Note: the PDK is modified. The flow below ran on IHP SG13G2 with a modified .lib file, in which the cells' delays, pin capacitances and power were randomly rescaled. The results are therefore not those of the original IHP SG13G2. The other PDK files (.lef, .gds, wire RC) are unchanged.

## src/rtl/pipeline_sequencer.sv

```systemverilog
// pipeline_sequencer: 5-stage pipeline control for stage valids, enables, stalls, halt and memory timeout
module pipeline_sequencer #(
  parameter int MEM_TIMEOUT = 64,
  parameter int PERF_W = 16
) (
  input  logic              clk,
  input  logic              rst_n,
  input  logic              fetchValid,
  input  logic              hazardStall,
  input  logic              branchTaken,
  input  logic              memAccess,
  input  logic              memReady,
  input  logic              haltWB,
  input  logic              resume,
  output logic              pcEnable,
  output logic              ifidEnable,
  output logic              idexEnable,
  output logic              exmemEnable,
  output logic              memwbEnable,
  output logic              ifidFlush,
  output logic              idexBubble,
  output logic              validID,
  output logic              validEX,
  output logic              validMEM,
  output logic              validWB,
  output logic              halted,
  output logic              memError,
  output logic [PERF_W-1:0] stallCycles
);
  localparam int WW = $clog2(MEM_TIMEOUT + 1);
  typedef enum logic [1:0] {RUN, MEMWAIT, HALTED} state_t;
  state_t            state_q, state_d;
  logic [WW-1:0]     wait_q, wait_d;
  logic [3:0]        valid_q, valid_d;
  logic              err_q, err_d, halted_q, halted_d;
  logic [PERF_W-1:0] stall_q, stall_d;
  logic              mem_stall, br, hz, hlt, go, frz, take_br, take_hz;
  // valid_q bit 0 is ID, bit 3 is WB
  always_comb begin
    mem_stall = valid_q[2] & memAccess & ~memReady;
    br = valid_q[1] & branchTaken;
    hz = valid_q[0] & hazardStall;
    hlt = valid_q[3] & haltWB;
    go = (state_q == RUN) | ((state_q == MEMWAIT) & memReady);
    frz = ~go | hlt | ((state_q == RUN) & mem_stall);
    take_br = ~frz & br;
    take_hz = ~frz & ~br & hz;
    pcEnable = ~frz & ~take_hz;
    ifidEnable = pcEnable;
    idexEnable = ~frz;
    exmemEnable = ~frz;
    memwbEnable = ~frz;
    ifidFlush = take_br;
    idexBubble = take_br | take_hz;
  end
  always_comb begin
    state_d = state_q;
    wait_d = wait_q;
    err_d = err_q;
    valid_d[0] = ifidEnable ? fetchValid & ~ifidFlush : valid_q[0];
    valid_d[1] = idexEnable ? valid_q[0] & ~idexBubble : valid_q[1];
    valid_d[2] = exmemEnable ? valid_q[1] : valid_q[2];
    valid_d[3] = memwbEnable ? valid_q[2] : valid_q[3];
    stall_d = (~pcEnable & (state_q != HALTED) & ~&stall_q) ? stall_q + 1'b1 : stall_q;
    case (state_q)
      RUN: begin
        if (hlt) state_d = HALTED;
        else if (mem_stall) begin
          state_d = MEMWAIT;
          wait_d = WW'(1);
        end
      end
      MEMWAIT: begin
        if (memReady) begin
          state_d = hlt ? HALTED : RUN;
          wait_d = '0;
        end else if (wait_q == WW'(MEM_TIMEOUT - 1)) begin
          err_d = 1'b1;
          state_d = HALTED;
          wait_d = '0;
        end else wait_d = wait_q + 1'b1;
      end
      HALTED: begin
        if (resume) begin
          state_d = RUN;
          err_d = 1'b0;
          valid_d[3] = 1'b0;
        end
      end
      default: state_d = RUN;
    endcase
    halted_d = state_d == HALTED;
  end
  always_ff @(posedge clk or negedge rst_n) begin
    if (!rst_n) begin
      state_q <= RUN;
      wait_q <= '0;
      valid_q <= '0;
      err_q <= 1'b0;
      halted_q <= 1'b0;
      stall_q <= '0;
    end else begin
      state_q <= state_d;
      wait_q <= wait_d;
      valid_q <= valid_d;
      err_q <= err_d;
      halted_q <= halted_d;
      stall_q <= stall_d;
    end
  end
  assign validID = valid_q[0];
  assign validEX = valid_q[1];
  assign validMEM = valid_q[2];
  assign validWB = valid_q[3];
  assign halted = halted_q;
  assign memError = err_q;
  assign stallCycles = stall_q;
endmodule

```

## config.mk

```make
export PLATFORM = ihp-sg13g2
export DESIGN_NAME = pipeline_sequencer
export DESIGN_NICKNAME = d
export VERILOG_FILES = /design/src/rtl/pipeline_sequencer.sv
export SDC_FILE = /design/constraint.sdc
export NUM_CORES = 1
export LEC_CHECK = 0
export ABC_AREA = 1
export BUFFER_PORTS_ARGS = -buffer_cell sg13g2_buf_2
export CAP_MARGIN = 20
export CELL_PAD_IN_SITES_DETAIL_PLACEMENT = 1
export CELL_PAD_IN_SITES_GLOBAL_PLACEMENT = 2
export CORE_MARGIN = 17
export CORE_UTILIZATION = 38
export CTS_BUF_LIST = sg13g2_buf_8
export CTS_CLUSTER_DIAMETER = 100
export DETAILED_ROUTE_END_ITERATION = 10
export GPL_TIMING_DRIVEN = 0
export LIB_FILES = /design/modified/sg13g2_stdcell_typ_1p20V_25C.lib
export PLACE_DENSITY = 0.89
export RECOVER_POWER = 50
export SLEW_MARGIN = 20
export SYNTH_ARGS = -nofsm -noshare
export SYNTH_HDL_FRONTEND = slang
export SYNTH_SLANG_ARGS = --single-unit
```

## constraint.sdc

```tcl
create_clock -name clk -period 1.3 [get_ports clk]
set_input_delay 0 -clock clk [delete_from_list [all_inputs] [get_ports clk]]
set_output_delay 0 -clock clk [all_outputs]
set_load 0.005 [all_outputs]
```

## ihp-sg13g2_excerpts/config.mk

```make
# Excerpt of ihp-sg13g2/config.mk
# The design's config.mk overrides what is set with ?=.
export DONT_USE_CELLS += \
sg13g2_lgcp_1 \
sg13g2_sighold \
sg13g2_slgcp_1 \
sg13g2_dfrbp_2
export IO_PLACER_V ?= Metal2
export IO_PLACER_H ?= Metal3
export CORE_MARGIN ?= 17.5
export PLACE_DENSITY ?= 0.65
export MIN_ROUTING_LAYER    ?= Metal2
export MAX_ROUTING_LAYER    ?= Metal5
```

## ihp-sg13g2_excerpts/tech.lef

```lef
# Excerpt of ihp-sg13g2/lef/sg13g2_tech.lef
LAYER Metal2
  TYPE ROUTING ;
  DIRECTION VERTICAL ;
  PITCH 0.48 ;
  WIDTH 0.20 ;
END Metal2
LAYER Metal3
  TYPE ROUTING ;
  DIRECTION HORIZONTAL ;
  PITCH 0.42 ;
  WIDTH 0.20 ;
END Metal3
LAYER Metal4
  TYPE ROUTING ;
  DIRECTION VERTICAL ;
  PITCH 0.48 ;
  WIDTH 0.20 ;
END Metal4
LAYER Metal5
  TYPE ROUTING ;
  DIRECTION HORIZONTAL ;
  PITCH 0.42 ;
  WIDTH 0.20 ;
END Metal5
# Excerpt of ihp-sg13g2/lef/sg13g2_stdcell.lef
SITE CoreSite
  CLASS CORE ;
  SIZE 0.48 BY 3.78 ;
END CoreSite
```

## ihp-sg13g2_excerpts/setRC.tcl

```tcl
# Excerpt of ihp-sg13g2/setRC.tcl
# Resistance in kohm and capacitance in pF, per um of wire. Final timing uses extracted values instead.
set_layer_rc -layer Metal2 -resistance 2.53519E-03 -capacitance 1.69121E-04
set_layer_rc -layer Metal3 -resistance 1.54329E-03 -capacitance 1.82832E-04
set_layer_rc -layer Metal4 -resistance 6.31424E-04 -capacitance 1.66454E-04
set_layer_rc -layer Metal5 -resistance 6.84051E-04 -capacitance 8.57431E-05
set_wire_rc -signal -resistance 2.07259E-03 -capacitance 1.73072E-04
set_wire_rc -clock -resistance 2.48603E-03 -capacitance 1.44812E-04
```

## ihp-sg13g2_excerpts/modified/cells.lib

```liberty
/* modified .lib: these are not the original PDK's values */
/* An excerpt, not the whole library; the values are the modified ones that the flow read. It holds,
   for a selection of cell families, the type with the most instances after synthesis of run 1. It
   also covers part of the worst setup path after synthesis of run 1. Some of that path's arcs have
   their delay table, with only the index points near the path's slews and loads. Of an arc's
   conditions, only those that set its delay on the path are kept. The other tables are samples, cut
   to their first index points. Other cells, attributes and tables are omitted. */
/* /design/modified/sg13g2_stdcell_typ_1p20V_25C.lib (modified) */
library (sg13g2_stdcell_typ_1p20V_25C) {
  delay_model : table_lookup;
  capacitive_load_unit (1,pf);
  leakage_power_unit : "1pW";
  time_unit : "1ns";
  voltage_unit : "1V";
  input_threshold_pct_fall : 50;
  input_threshold_pct_rise : 50;
  nom_voltage : 1.2;
  output_threshold_pct_fall : 50;
  output_threshold_pct_rise : 50;
  slew_lower_threshold_pct_fall : 20;
  slew_lower_threshold_pct_rise : 20;
  slew_upper_threshold_pct_fall : 80;
  slew_upper_threshold_pct_rise : 80;
  power_lut_template (POWER_7x7ds1) {
    variable_1 : input_transition_time;
    variable_2 : total_output_net_capacitance;
  }
  lu_table_template (TIMING_DELAY_7x7ds1) {
    variable_1 : input_net_transition;
    variable_2 : total_output_net_capacitance;
  }
  power_lut_template (passive_POWER_7x1ds1) {
    variable_1 : input_transition_time;
  }
  cell (sg13g2_a21oi_1) {
    area : 9.072;
    cell_leakage_power : 119.056;
    pin (Y) {
      direction : "output";
      function : "!((A1*A2)+B1)";
      timing () {
        related_pin : "A1";
        timing_sense : negative_unate;
        timing_type : combinational;
        cell_rise (TIMING_DELAY_7x7ds1) {
          index_1 ("0.0186, 0.0966");
          index_2 ("0.001, 0.0234");
          values ( \
            "0.0304916, 0.116157", \
            "0.0472211, 0.137255" \
          );
        }
      }
    }
    pin (A1) {
      direction : "input";
      capacitance : 0.00268239;
      rise_capacitance : 0.00265747;
      fall_capacitance : 0.00270731;
    }
    pin (A2) {
      direction : "input";
      capacitance : 0.00271405;
      rise_capacitance : 0.00275528;
      fall_capacitance : 0.00267281;
    }
    pin (B1) {
      direction : "input";
      capacitance : 0.00256168;
      rise_capacitance : 0.00262443;
      fall_capacitance : 0.00249893;
    }
  }
  cell (sg13g2_and2_1) {
    area : 9.072;
    cell_leakage_power : 129.353;
    pin (X) {
      direction : "output";
      function : "(A*B)";
      timing () {
        related_pin : "A";
        timing_sense : positive_unate;
        timing_type : combinational;
        cell_rise (TIMING_DELAY_7x7ds1) {
          index_1 ("0.0186, 0.0966");
          index_2 ("0.001, 0.0234");
          values ( \
            "0.0364636, 0.0742951", \
            "0.054168, 0.0925348" \
          );
        }
      }
    }
    pin (A) {
      direction : "input";
      capacitance : 0.00221203;
      rise_capacitance : 0.0022136;
      fall_capacitance : 0.00221044;
    }
    pin (B) {
      direction : "input";
      capacitance : 0.00220642;
      rise_capacitance : 0.00225286;
      fall_capacitance : 0.00215998;
    }
  }
  cell (sg13g2_buf_1) {
    area : 7.2576;
    cell_leakage_power : 134.587;
    pin (X) {
      direction : "output";
      function : "A";
      timing () {
        related_pin : "A";
        timing_sense : positive_unate;
        timing_type : combinational;
        cell_rise (TIMING_DELAY_7x7ds1) {
          index_1 ("0.0186, 0.0966");
          index_2 ("0.001, 0.0234");
          values ( \
            "0.0342936, 0.0795673", \
            "0.0572523, 0.102967" \
          );
        }
      }
    }
    pin (A) {
      direction : "input";
      capacitance : 0.00165227;
      rise_capacitance : 0.00167369;
      fall_capacitance : 0.00163086;
    }
  }
  cell (sg13g2_dfrbpq_1) {
    area : 48.9888;
    cell_leakage_power : 847.457;
    pin (Q) {
      direction : "output";
      function : "IQ";
      timing () {
        related_pin : "CLK";
        timing_sense : non_unate;
        timing_type : rising_edge;
        cell_rise (TIMING_DELAY_7x7ds1) {
          index_1 ("0.0186, 0.0966, 0.174");
          index_2 ("0.001, 0.0234, 0.039");
          values ( \
            "0.0937872, 0.132934, 0.158923", \
            "0.11633, 0.155821, 0.18188", \
            "0.131731, 0.17115, 0.197203" \
          );
        }
      }
    }
    pin (CLK) {
      direction : "input";
      capacitance : 0.00221574;
      rise_capacitance : 0.00237548;
      fall_capacitance : 0.00202938;
      internal_power () {
        rise_power (passive_POWER_7x1ds1) {
          index_1 ("0.0186, 0.0966, 0.174");
          values ( \
            "0.010384, 0.0100209, 0.0100457" \
          );
        }
      }
    }
    pin (D) {
      direction : "input";
      capacitance : 0.0011357;
      rise_capacitance : 0.00112762;
      fall_capacitance : 0.00114378;
    }
    pin (RESET_B) {
      direction : "input";
      capacitance : 0.00406933;
      rise_capacitance : 0.00407727;
      fall_capacitance : 0.0040627;
    }
    ff (IQ,IQN) {
      clear : "RESET_B'";
      clocked_on : "CLK";
      next_state : "D";
    }
  }
  cell (sg13g2_inv_1) {
    area : 5.4432;
    cell_leakage_power : 93.2447;
    pin (Y) {
      direction : "output";
      function : "!(A)";
      timing () {
        related_pin : "A";
        timing_sense : negative_unate;
        timing_type : combinational;
        cell_rise (TIMING_DELAY_7x7ds1) {
          index_1 ("0.0186, 0.0966");
          index_2 ("0.001, 0.0234, 0.039");
          values ( \
            "0.0170687, 0.0704644, 0.106354", \
            "0.0330617, 0.105725, 0.143044" \
          );
        }
      }
    }
    pin (A) {
      direction : "input";
      capacitance : 0.00220794;
      rise_capacitance : 0.00224778;
      fall_capacitance : 0.0021681;
    }
  }
  cell (sg13g2_nand2_1) {
    area : 7.2576;
    cell_leakage_power : 76.3709;
    pin (Y) {
      direction : "output";
      function : "!(A*B)";
    }
    pin (A) {
      direction : "input";
      capacitance : 0.00251076;
      rise_capacitance : 0.00254705;
      fall_capacitance : 0.00247447;
    }
    pin (B) {
      direction : "input";
      capacitance : 0.00259096;
      rise_capacitance : 0.00269355;
      fall_capacitance : 0.00248837;
    }
  }
  cell (sg13g2_nand2_2) {
    area : 10.8864;
    pin (Y) {
      direction : "output";
      function : "!(A*B)";
      timing () {
        related_pin : "B";
        timing_sense : negative_unate;
        timing_type : combinational;
        cell_fall (TIMING_DELAY_7x7ds1) {
          index_1 ("0.0186, 0.0966, 0.174");
          index_2 ("0.001, 0.0468");
          values ( \
            "0.026161, 0.103884", \
            "0.0447373, 0.132719", \
            "0.0551665, 0.157328" \
          );
        }
      }
    }
    pin (A) {
      direction : "input";
      capacitance : 0.00486471;
      rise_capacitance : 0.00494527;
      fall_capacitance : 0.00478416;
    }
    pin (B) {
      direction : "input";
      capacitance : 0.00497042;
      rise_capacitance : 0.00517851;
      fall_capacitance : 0.00476234;
    }
  }
  cell (sg13g2_nor2_1) {
    area : 7.2576;
    cell_leakage_power : 115.264;
    pin (Y) {
      direction : "output";
      function : "!(A+B)";
    }
    pin (A) {
      direction : "input";
      capacitance : 0.00273661;
      rise_capacitance : 0.00271096;
      fall_capacitance : 0.00276226;
    }
    pin (B) {
      direction : "input";
      capacitance : 0.00262715;
      rise_capacitance : 0.00269349;
      fall_capacitance : 0.00256081;
    }
  }
  cell (sg13g2_nor2_2) {
    area : 10.8864;
    pin (Y) {
      direction : "output";
      function : "!(A+B)";
      timing () {
        related_pin : "B";
        timing_sense : negative_unate;
        timing_type : combinational;
        cell_rise (TIMING_DELAY_7x7ds1) {
          index_1 ("0.0186, 0.0966");
          index_2 ("0.001, 0.0234");
          values ( \
            "0.0220532, 0.0705152", \
            "0.0366253, 0.0946018" \
          );
        }
      }
    }
    pin (A) {
      direction : "input";
      capacitance : 0.00522299;
      rise_capacitance : 0.00518184;
      fall_capacitance : 0.00526414;
    }
    pin (B) {
      direction : "input";
      capacitance : 0.00504389;
      rise_capacitance : 0.00517601;
      fall_capacitance : 0.00491176;
    }
  }
  cell (sg13g2_nor4_2) {
    area : 21.7728;
    pin (Y) {
      direction : "output";
      function : "!(A+B+C+D)";
      timing () {
        related_pin : "D";
        timing_sense : negative_unate;
        timing_type : combinational;
        cell_rise (TIMING_DELAY_7x7ds1) {
          index_1 ("0.0186, 0.0966, 0.174, 0.3294");
          index_2 ("0.001, 0.0468");
          values ( \
            "0.0442088, 0.241339", \
            "0.0614414, 0.259527", \
            "0.0741311, 0.278914", \
            "0.0918804, 0.319777" \
          );
        }
      }
    }
    pin (A) {
      direction : "input";
      capacitance : 0.00518299;
      rise_capacitance : 0.00512312;
      fall_capacitance : 0.00524286;
    }
    pin (B) {
      direction : "input";
      capacitance : 0.00514544;
      rise_capacitance : 0.00512983;
      fall_capacitance : 0.00516105;
    }
    pin (C) {
      direction : "input";
      capacitance : 0.00510485;
      rise_capacitance : 0.00513014;
      fall_capacitance : 0.00507957;
    }
    pin (D) {
      direction : "input";
      capacitance : 0.00498057;
      rise_capacitance : 0.00514681;
      fall_capacitance : 0.00481433;
    }
  }
  cell (sg13g2_o21ai_1) {
    area : 9.072;
    cell_leakage_power : 120.308;
    pin (Y) {
      direction : "output";
      function : "!((A1+A2)*B1)";
      timing () {
        related_pin : "A2";
        timing_sense : negative_unate;
        timing_type : combinational;
        cell_rise (TIMING_DELAY_7x7ds1) {
          index_1 ("0.0186, 0.0966, 0.174");
          index_2 ("0.001, 0.0234, 0.039");
          values ( \
            "0.0315813, 0.116837, 0.174817", \
            "0.0474646, 0.136076, 0.194247", \
            "0.0586127, 0.154869, 0.213277" \
          );
        }
      }
      internal_power () {
        related_pin : "B1";
        rise_power (POWER_7x7ds1) {
          index_1 ("0.0186, 0.0966, 0.174");
          index_2 ("0.001, 0.0234");
          values ( \
            "0.00155353, 0.00202463", \
            "0.00141284, 0.00180812", \
            "0.00154886, 0.00167542" \
          );
        }
      }
    }
    pin (A1) {
      direction : "input";
      capacitance : 0.0028321;
      rise_capacitance : 0.00290991;
      fall_capacitance : 0.00275429;
    }
    pin (A2) {
      direction : "input";
      capacitance : 0.0028061;
      rise_capacitance : 0.00296313;
      fall_capacitance : 0.00264907;
    }
    pin (B1) {
      direction : "input";
      capacitance : 0.00269609;
      rise_capacitance : 0.00277168;
      fall_capacitance : 0.0026205;
    }
  }
  cell (sg13g2_xnor2_1) {
    area : 14.5152;
    cell_leakage_power : 229.825;
    pin (Y) {
      direction : "output";
      function : "!(A^B)";
      timing () {
        related_pin : "B";
        timing_sense : positive_unate;
        timing_type : combinational;
        when : "A";
        cell_rise (TIMING_DELAY_7x7ds1) {
          index_1 ("0.0186, 0.0966, 0.174");
          index_2 ("0.001, 0.0234, 0.039");
          values ( \
            "0.0401624, 0.0795886, 0.104845", \
            "0.0591953, 0.0995106, 0.125002", \
            "0.0717906, 0.112633, 0.138247" \
          );
        }
      }
      internal_power () {
        related_pin : "B";
        rise_power (POWER_7x7ds1) {
          index_1 ("0.0186, 0.0966");
          index_2 ("0.001, 0.0234");
          values ( \
            "0.0047728, 0.00475296", \
            "0.00457048, 0.00466507" \
          );
        }
      }
    }
    pin (A) {
      direction : "input";
      capacitance : 0.00393525;
      rise_capacitance : 0.00395849;
      fall_capacitance : 0.00391202;
    }
    pin (B) {
      direction : "input";
      capacitance : 0.00356182;
      rise_capacitance : 0.00357673;
      fall_capacitance : 0.00354691;
    }
  }
}
```

(results with the modified .lib)
The excerpt's cells in the synthesized netlist of run 1
cells by type
  cell type         count  total area (µm²)
  o21ai_1           31     281.2
  dfrbpq_1          30     1,469.7
  inv_1             30     163.3
  nand2_1           18     130.6
  nor2_1            15     108.9
  xnor2_1           12     174.2
  a21oi_1           11     99.8
  buf_1             4      29.0
  nand2_2           2      21.8
  and2_1            2      18.1
  nor4_2            1      21.8
  nor2_2            1      10.9
  other types (10)  27     268.5
  total             184    2,797.7

Slew, load and delay along the worst setup path after synthesis of run 1
No wires, ideal clock.

launch
  path type = register to register
  launch clock arrival = 0.0000 ns

arc by arc
  cell type  timing arc  transitions  input slew (ns)  fanout  load capacitance (pF)  cell delay (ns)  arrival at the output (ns)
  dfrbpq_1   CLK->Q      rise->rise   0.0000           3       0.0141                 0.1113           0.1113
  nand2_2    B->Y        rise->fall   0.0406           3       0.0103                 0.0477           0.1590
  nor3_2     C->Y        fall->rise   0.0366           4       0.0103                 0.0667           0.2258
  nand4_1    A->Y        rise->fall   0.0725           4       0.0134                 0.1384           0.3642
  nor4_2     D->Y        fall->rise   0.1437           4       0.0097                 0.1075           0.4717
  nand3_1    A->Y        rise->fall   0.1100           3       0.0102                 0.1048           0.5764
  nor2_2     B->Y        fall->rise   0.0924           1       0.0050                 0.0460           0.6224
  nand2_2    A->Y        rise->fall   0.0370           9       0.0238                 0.0664           0.6888
  o21ai_1    A2->Y       fall->rise   0.0648           6       0.0181                 0.1077           0.7965
  xnor2_1    B->Y        rise->rise   0.1151           1       0.0011                 0.0624           0.8589

end of the path
  arrival time = 0.8589 ns
  data required time = 1.2280 ns
  slack = 0.3690 ns

(results with the modified .lib)
==> flow_summary.yaml, run 1 <==
clocking:
  cts.repair.resized: 0
  htree_levels: 3
  clockRootBuffer: "buf_8"
  cts.path.max_buffers: 2
  path_clk_slew_ns: 0.02
  tritoncts: "done"
  clock-sinks: 30
  numCtsBuffers: 9
  clk_latency_ns: 0.10
layout:
  layoutNonFillerInstCount: 244
  final_layout_size_suffix_gt1_share_pct: 12.70
  nets: 253
  syn_to_final_growth_pct: 22.05
  fin_util_pct: 48.06
  diodes: 0
  fillers: 526
  post-route-cell-area_um2: 3415
timing:
  fanout_violations: 0
  timing.final.ws_setup_ns: 0.09897
  period_share_pct: 92.39
  finalMaxSlewViolations: 0
  period_needed_ns: 1.201
  relSlewSlack_pct: 90.36
  finalSetupViolations: 0
  skew_ns: 0.002276
  hold_ws_ns: 0.05543
  max_freq_mhz: 832.6
  hold_viol: 0
  worst_pin_slew_ns: 0.2418
  setup_tns_ns: 0
setup_path:
  crit_path_end_kind: "register"
  worstPathArrival_ns: 1.23
  crit_fanout: 8
  cp-start-kind: "register"
  regToRegSetupSlack_ns: 0.1
  worstPathRequired_ns: 1.33
  crit_type: "register to register"
die:
  die_h_um: 119.8
  io_pins: 38
  rows: 22
  die_area_um2: 14350
  initial_core_util_pct: 39.38
  core_um2: 7105
  nWellTaps: 0
  dieWidth_um: 119.8
route:
  drt_iter0_markers: 55
  drc: 0
  vias: 1378
  vias_per_cell: 5.648
  wl_um: 5589
  routedWlPerCell_um: 22.91
  postRouteAntennaNets: 0
  dr.pass1.iters: 5
synth:
  synth.ff_latch_count: 30
  synth_warnings: 1
  ys_seq_area_share_pct: 52.53
  syn-cell-area_um2: 2798
  synthCells: 184
  ys_types: 22
  synth.avg_cell_area_um2: 15.21
  syn-num-nets: 193
place:
  place.detailed.hpwl_um: 4299
  globalplace.congestion: 0.4610
  io_buffer_count: 37
  place_ws_ns: 0.07654
  post_dp_cell_area_um2: 3192
  placed_cells: 229
run:
  maxCapViolations: 0
grt:
  grt_max_degree: 9
  grt_pass1_vias: 1453
  grt_usage_pct: 5.779
  grt_pass1_wl_um: 9021
  grt_antenna_before_repair: 0
  grt_overflow: 0
worst_hold_path:
  min_path_type: "input pin to register"
pwr:
  peakVddDrop_mv: 3.612
  powerDensity_nw_per_um2: 801.0
  fin_total_pwr_mw: 2.735
  p_leak_nw: 363.2
run_status:
  status: "complete, no violations"
## per-layer routing
metal / vias to the layer above / routed length, um / share of wire [%] / global-route usage (%)
Metal5: - / 0 / 0 / 0
Metal2: 628 / 3348 / 60 / 15.45
Metal1: 744 / - / - / -
Metal3: 6 / 2218 / 40 / 8.506
Metal4: 0 / 22 / 0.39 / 0
## sequential cells by signal, summed over array words and instances (netlist names)
register	flops
halted	1
memError	1
stallCycles	16
state_q	1
valid_q	4
wait_q	7
## path summary, 6_finish.rpt
path / to / from / cells after the start
max in group asynchronous: memError / rst_n / 4
worst max-delay path: stallCycles[0] / stallCycles[0] / 11
worst max register to register: stallCycles[0] / stallCycles[0] / 11
min in group asynchronous: wait_q[6] / rst_n / 2
worst min-delay path: wait_q[0] / memReady / 4
worst min register to register: stallCycles[8] / stallCycles[8] / 1
## logic make-up (layout without fill, tap and decap cells)
logic type      count (synthesis)  after routing  share of synthesized area [%]
compound gates                 45             45                          14.91
xor+xnor                       12             12                          6.226
flops                          30             30                          52.53
simple gates                   62             62                          19.20
buf+inv                        35             95                          7.134
## cell type report
class	count	area [um2]	share of cell area, %
Sequential cell	30	1470	43.04
Multi-Input combinational cell	119	1129	33.05
Timing Repair Buffer	49	393.7	11.53
Clock buffer	9	212.3	6.217
Inverter	31	170.6	4.995
Buffer	4	29.03	0.8502
Clock inverter	2	10.89	0.3188
## synth_stat cells
library cell	n	area share, %
a21oi_1	11	3.6
a22oi_1	2	0.78
a221oi_1	1	0.52
xnor2_1	12	6.2
inv_2	1	0.26
nor4_2	1	0.78
nor2_2	1	0.39
nand3b_1	1	0.45
o21ai_1	31	10
nand2_1	18	4.7
nor3_2	1	0.58
nor2_1	15	3.9
nand2_2	2	0.78
nand4_1	3	1.2
buf_1	4	1.0
nand3_1	3	0.97
nor3_1	3	0.97
inv_1	30	5.8
nand2b_1	6	1.9
dfrbpq_1	30	53
nor2b_1	6	1.9
and2_1	2	0.65
## placed cells by master, fill, tap and decap left out, drive strengths merged, types with 4 or more instances in the layout
cell type | netlist | routed
nor2b | 6 | 6
nand2b | 6 | 6
a21oi | 11 | 11
nand2 | 20 | 20
o21ai | 31 | 31
xnor2 | 12 | 12
buf | 4 | 61
nor2 | 16 | 16
nor3 | 4 | 4
dfrbpq | 30 | 30
inv | 31 | 33
## where the power goes
| group | internal, mW | switching (mW) |
|---|---|---|
| Clock | 0.283 | 0.229 |
| Combinational | 0.237 | 0.425 |
| Sequential | 1.46 | 0.0992 |
## critical path, cell delays in order, from the launching register on
cell and delay, ns:
dfrbpq_1 0.12, nand2_2 0.05, nor3_2 0.09, nand4_1 0.10, buf_2 0.07, nor4_2 0.11
nand3_1 0.15, nor2_2 0.06, nand2_2 0.04, buf_1 0.10, o21ai_1 0.16, xnor2_1 0.07
## what timing repair did
item / in CTS / in global routing
hold endpoints to repair: 1 / 0
hold buffers: 1 / 0
setup buffers: 0 / 3
endpoints found under the setup margin: 0 / 6
No activity file was read; power rests on OpenSTA's default activity.
==> run 2, diff against run 1 <==
Settings changed: BUFFER_PORTS_ARGS -buffer_cell sg13g2_buf_2 to -buffer_cell sg13g2_buf_4.
(results with the modified .lib)
==> flow_summary.yaml, run 2 (synthesis gave the netlist of run 1 again) <==
setup_path:
  crit_chain: "nand2_2 -> nor3_2 -> nand4_1 -> buf_2 -> nor4_2 -> nand3_1 -> nor2_2 -> nand2_2 -> buf_1 -> o21ai_1 -> xnor2_1"
  worstPathRequired_ns: 1.33
  crit_top_cell: "nand2_2"
  crit_path_end_kind: "register"
  critPathSlowestCell: "o21ai_1"
  cp-start-kind: "register"
  worstPathArrival_ns: 1.21
  crit_type: "register to register"
  cpPeakStageDelay_ns: 0.15
  crit_buf_inv: 2
  crit_family: "simple AND/OR/NAND/NOR gates"
  crit_fanout: 8
route:
  vias: 1390
  drc: 0
  top_layer: "Metal4"
  drt_iter0_markers: 36
  postRouteAntennaNets: 0
  metal4_length_um: 75
  wl_metal2_um: 3749
  wl_um: 6054
  routedWlPerCell_um: 24.91
  dr.pass1.iters: 4
  metal3_wirelength_um: 2230
  vias_per_cell: 5.720
clocking:
  htree_levels: 3
  clk_latency_ns: 0.10
  path_clk_slew_ns: 0.02
  numCtsBuffers: 9
  cts.path.max_buffers: 2
  clock-sinks: 30
  clockRootBuffer: "buf_8"
  tritoncts: "done"
die:
  initial_core_util_pct: 39.38
  die_area_um2: 14350
  dieWidth_um: 119.8
  core_um2: 7105
  nWellTaps: 0
  rows: 22
  io_pins: 38
  die_h_um: 119.8
pwr:
  powerDensity_nw_per_um2: 782.4
  peakVddDrop_mv: 7.362
  p_leak_nw: 343.5
  fin_total_pwr_mw: 2.846
grt:
  grt_usage_pct: 6.125
  grt_antenna_before_repair: 0
  grt_pass1_wl_um: 9561
  grt_overflow: 0
  grt_max_degree: 9
  grt_pass1_vias: 1496
place:
  io_buffer_count: 37
  place.detailed.hpwl_um: 4711
  globalplace.congestion: 0.4707
  placed_cells: 228
timing:
  fanout_violations: 0
  period_share_pct: 90.85
  skew_ns: 0.0009405
  finalMaxSlewViolations: 0
  finalSetupViolations: 0
  worst_pin_slew_ns: 0.2444
  hold_viol: 0
  relSlewSlack_pct: 90.25
  rsz0062_at_grt: "yes"
  max_freq_mhz: 846.7
  period_needed_ns: 1.181
worst_hold_path:
  min_path_type: "input pin to register"
layout:
  diodes: 0
  syn_to_final_growth_pct: 30.03
  final_cell_mix: "32 x inv_1, 31 x o21ai_1, 30 x dfrbpq_1"
  nets: 252
  layout_commonest_cell: "inv_1"
  layoutNonFillerInstCount: 243
  largest_register_ffs: 16
  final_layout_size_suffix_gt1_share_pct: 13.99
run:
  maxCapViolations: 0
run_status:
  status: "complete, no violations"
[run 2: cell types whose count changed in the layout (fill, tap and decap cells not counted)]
cell,before,now
buf_4,0,17
buf_2,16,1
nand2_1,18,17
nand2_2,2,3
buf_1,36,15
dlygate4sd2_1,0,18
[run 2: final cells by class]
class,instances,area (um2)
plain buffers,4,29.03
clock buffers,9,212.3
clock inverters,2,10.89
fillers,504,3467
inverters,31,170.6
multi-input cells,119,1132
flip-flops and latches,30,1470
repair buffers,48,613.3
[run 2: repair_timing]
action,4_1_cts,5_1_grt
hold buffers,1,0
setup buffers,0,3
endpoints found under the hold margin,1,0
gates resized for setup,0,1
setup endpoints to repair,0,10
[run 2: metrics by stage]
stage / setup WS [ns] / hold WS (ns) / util (%) / setup TNS [ns] / area [um2]
6_report: 0.1189 / 0.06538 / 51.20 / 0 / 3638
5_1_grt: -0.008416 / 0.07005 / 51.20 / -0.008416 / 3638
4_1_cts: 0.05156 / 0.06086 / 51.02 / 0 / 3625
3_5_place_dp: 0.05638 / 0.1045 / 47.65 / 0 / 3386
3_3_place_gp: 0.1671 / 0.1035 / 46.94 / 0 / 3335
2_1_floorplan: 0.3690 / 0.05489 / - / 0 / 2798
[run 2: power breakdown]
group	switching (mW)	internal, mW
clock network	0.227	0.283
registers	0.0991	1.46
logic	0.468	0.307
total	0.794	2.05
[run 2: worst paths after layout]
| kind | cells past startpoint | slack (ns) | start | endpoint |
|---|---|---|---|---|
| max | 11 | 0.12 | stallCycles[0] | stallCycles[0] |
| min | 4 | 0.07 | resume | memError |
| min in group asynchronous | 2 | 0.15 | rst_n | stallCycles[11] |
| min reg2reg | 1 | 0.16 | stallCycles[8] | stallCycles[8] |
| max reg2reg | 11 | 0.12 | stallCycles[0] | stallCycles[0] |
| max in group asynchronous | 3 | 0.95 | rst_n | wait_q[0] |
[run 2: worst min-delay path: stages]
cell and delay (ns):
buf_4 0.04, inv_1 0.03, nor2_1 0.04, a21oi_1 0.02
[run 2: routing by layer]
layer | track usage (%) | up-vias
Metal1 | - | 733
Metal2 | 17.47 | 643
Metal3 | 8.127 | 14
Metal4 | 0.06631 | 0
Metal5 | 0 | -
==> run 3, diff against run 2 <==
--- a/config.mk
+++ b/config.mk
@@ -13,3 +13,3 @@
 export CORE_MARGIN = 17
-export CORE_UTILIZATION = 38
+export CORE_UTILIZATION = 35
 export CTS_BUF_LIST = sg13g2_buf_8
@@ -19,3 +19,3 @@
 export LIB_FILES = /design/modified/sg13g2_stdcell_typ_1p20V_25C.lib
-export PLACE_DENSITY = 0.89
+export PLACE_DENSITY = 0.82
 export RECOVER_POWER = 50
==> constraint.sdc (replaced) <==
create_clock -name clk -period 1.28 [get_ports clk]
set_input_delay 0.192 -clock clk [delete_from_list [all_inputs] [get_ports clk]]
set_output_delay 0.192 -clock clk [all_outputs]
set_load 0.005 [all_outputs]
(results with the modified .lib)
==> flow_summary.yaml, run 3 (synthesis gave the netlist of run 1 again) <==
die:
  rows: 23
  io_pins: 38
  die_h_um: 123.4
  core_um2: 7720
  dieWidth_um: 123.4
  nWellTaps: 0
  initial_core_util_pct: 36.24
  die_area_um2: 15230
clocking:
  htree_levels: 3
  tritoncts: "done"
  numCtsBuffers: 9
  postCtsHoldBufs: 0
  clockRootBuffer: "buf_8"
  clock-sinks: 30
  cts.path.max_buffers: 2
  path_clk_slew_ns: 0.02
  clk_latency_ns: 0.10
route:
  top_layer: "Metal4"
  metal3_wirelength_um: 2346
  metal4_length_um: 37
  routedWlPerCell_um: 23.88
  drt_iter0_markers: 67
  postRouteAntennaNets: 0
  wl_metal2_um: 3489
  vias_per_cell: 5.667
  wl_um: 5874
  dr.pass1.iters: 4
  vias: 1394
  drc: 0
timing:
  timing.final.ws_setup_ns: 0.1216
  hold_ws_ns: 0.1584
  hold_viol: 0
  max_freq_mhz: 863.2
  skew_ns: 0.001714
  period_needed_ns: 1.158
  rsz0062_at_grt: "no"
  period_share_pct: 90.50
  fanout_violations: 0
  finalMaxSlewViolations: 0
  worst_pin_slew_ns: 0.2164
  relSlewSlack_pct: 91.37
  finalSetupViolations: 0
place:
  globalplace.congestion: 0.4879
  place_ws_ns: -0.02051
  placed_cells: 229
  place.detailed.hpwl_um: 4643
  io_buffer_count: 37
layout:
  syn_to_final_growth_pct: 31.06
  fin_util_pct: 47.50
  layout_commonest_cell: "inv_1"
  diodes: 0
  final_layout_size_suffix_gt1_share_pct: 16.67
  seq_area_um2: 1470
  final_cell_mix: "32 x inv_1, 31 x o21ai_1, 30 x dfrbpq_1"
  multi_input_area_um2: 1132
  largest_register_ffs: 16
  layoutNonFillerInstCount: 246
  fillers: 554
  nets: 255
setup_path:
  worstPathArrival_ns: 1.19
  r2r-start: "stallCycles[0]"
  worstRegToRegCells: 12
  crit_path_end_kind: "register"
  worstPathRequired_ns: 1.31
  r2r-end: "stallCycles[5]"
  regToRegSetupSlack_ns: 0.12
  cp-start-kind: "register"
  crit_type: "register to register"
  crit_fanout: 8
worst_hold_path:
  hold-path-endpoint: "stallCycles[8]"
  holdPathStages: 1
  worstHoldStart: "stallCycles[8]"
  min_path_type: "register to register"
pwr:
  powerDensity_nw_per_um2: 790.7
  p_leak_nw: 405.2
  fin_total_pwr_mw: 2.899
  peakVddDrop_mv: 4.310
grt:
  grt_pass1_wl_um: 9360
  grt_usage_pct: 5.621
  grt_pass1_vias: 1435
  grt_antenna_before_repair: 0
  grt_max_degree: 9
  grt_overflow: 0
run:
  maxCapViolations: 0
run_status:
  status: "complete, no violations"
run 3: repair_timing:
| action | CTS | global route |
|---|---|---|
| resized for setup | 0 | 1 |
| endpoints found under the setup margin | 0 | 11 |
| setup buffers | 0 | 6 |
run 3: worst max path at each step:
stage	from	end	slack [ns]	cells after the start
2_1_floorplan	memReady	stallCycles[10]	0.32	13
3_3_place_gp	memReady	stallCycles[9]	0.08	14
3_5_place_dp	memReady	stallCycles[9]	-0.02	15
4_1_cts	stallCycles[0]	stallCycles[0]	0.03	10
5_1_grt	halted	stallCycles[9]	0.008	14
6_report	stallCycles[0]	stallCycles[5]	0.12	12
run 3: area by class of cell:
type                            instances  share of cell area, %
Sequential cell                        30                  40.08
Multi-Input combinational cell        119                  30.88
Timing Repair Buffer                   51                  17.52
Clock buffer                            9                  5.789
Inverter                               31                  4.651
Buffer                                  4                 0.7917
Clock inverter                          2                 0.2969
run 3: metrics by stage:
step	instance area, um2	TNS, ns
floorplan	2798	0
global placement	3335	0
detailed placement	3393	-0.03652
CTS	3616	0
global route	3667	0
finish	3667	0
run 3: metal layers:
metal   track usage (%)  up-vias
Metal3            7.805        7
Metal5                0        -
Metal4                0        0
Metal2            15.76      641
Metal1                -      746
run 3: critical path, stage by stage, from the launching register on:
cell	delay (ns)
dfrbpq_1	0.13
nand2_2	0.06
nor3_2	0.10
nand4_1	0.09
buf_2	0.07
nor4_2	0.11
nand3_1	0.14
nor2_2	0.05
nand2_2	0.04
buf_1	0.10
o21ai_1	0.07
buf_2	0.08
o21ai_1	0.04
run 3: where the power goes:
| group | internal, mW | total, mW | switching (mW) |
|---|---|---|---|
| Clock | 0.287 | 0.511 | 0.223 |
| Sequential | 1.49 | 1.60 | 0.111 |
| Combinational | 0.331 | 0.792 | 0.461 |
| Total | 2.10 | 2.90 | 0.796 |
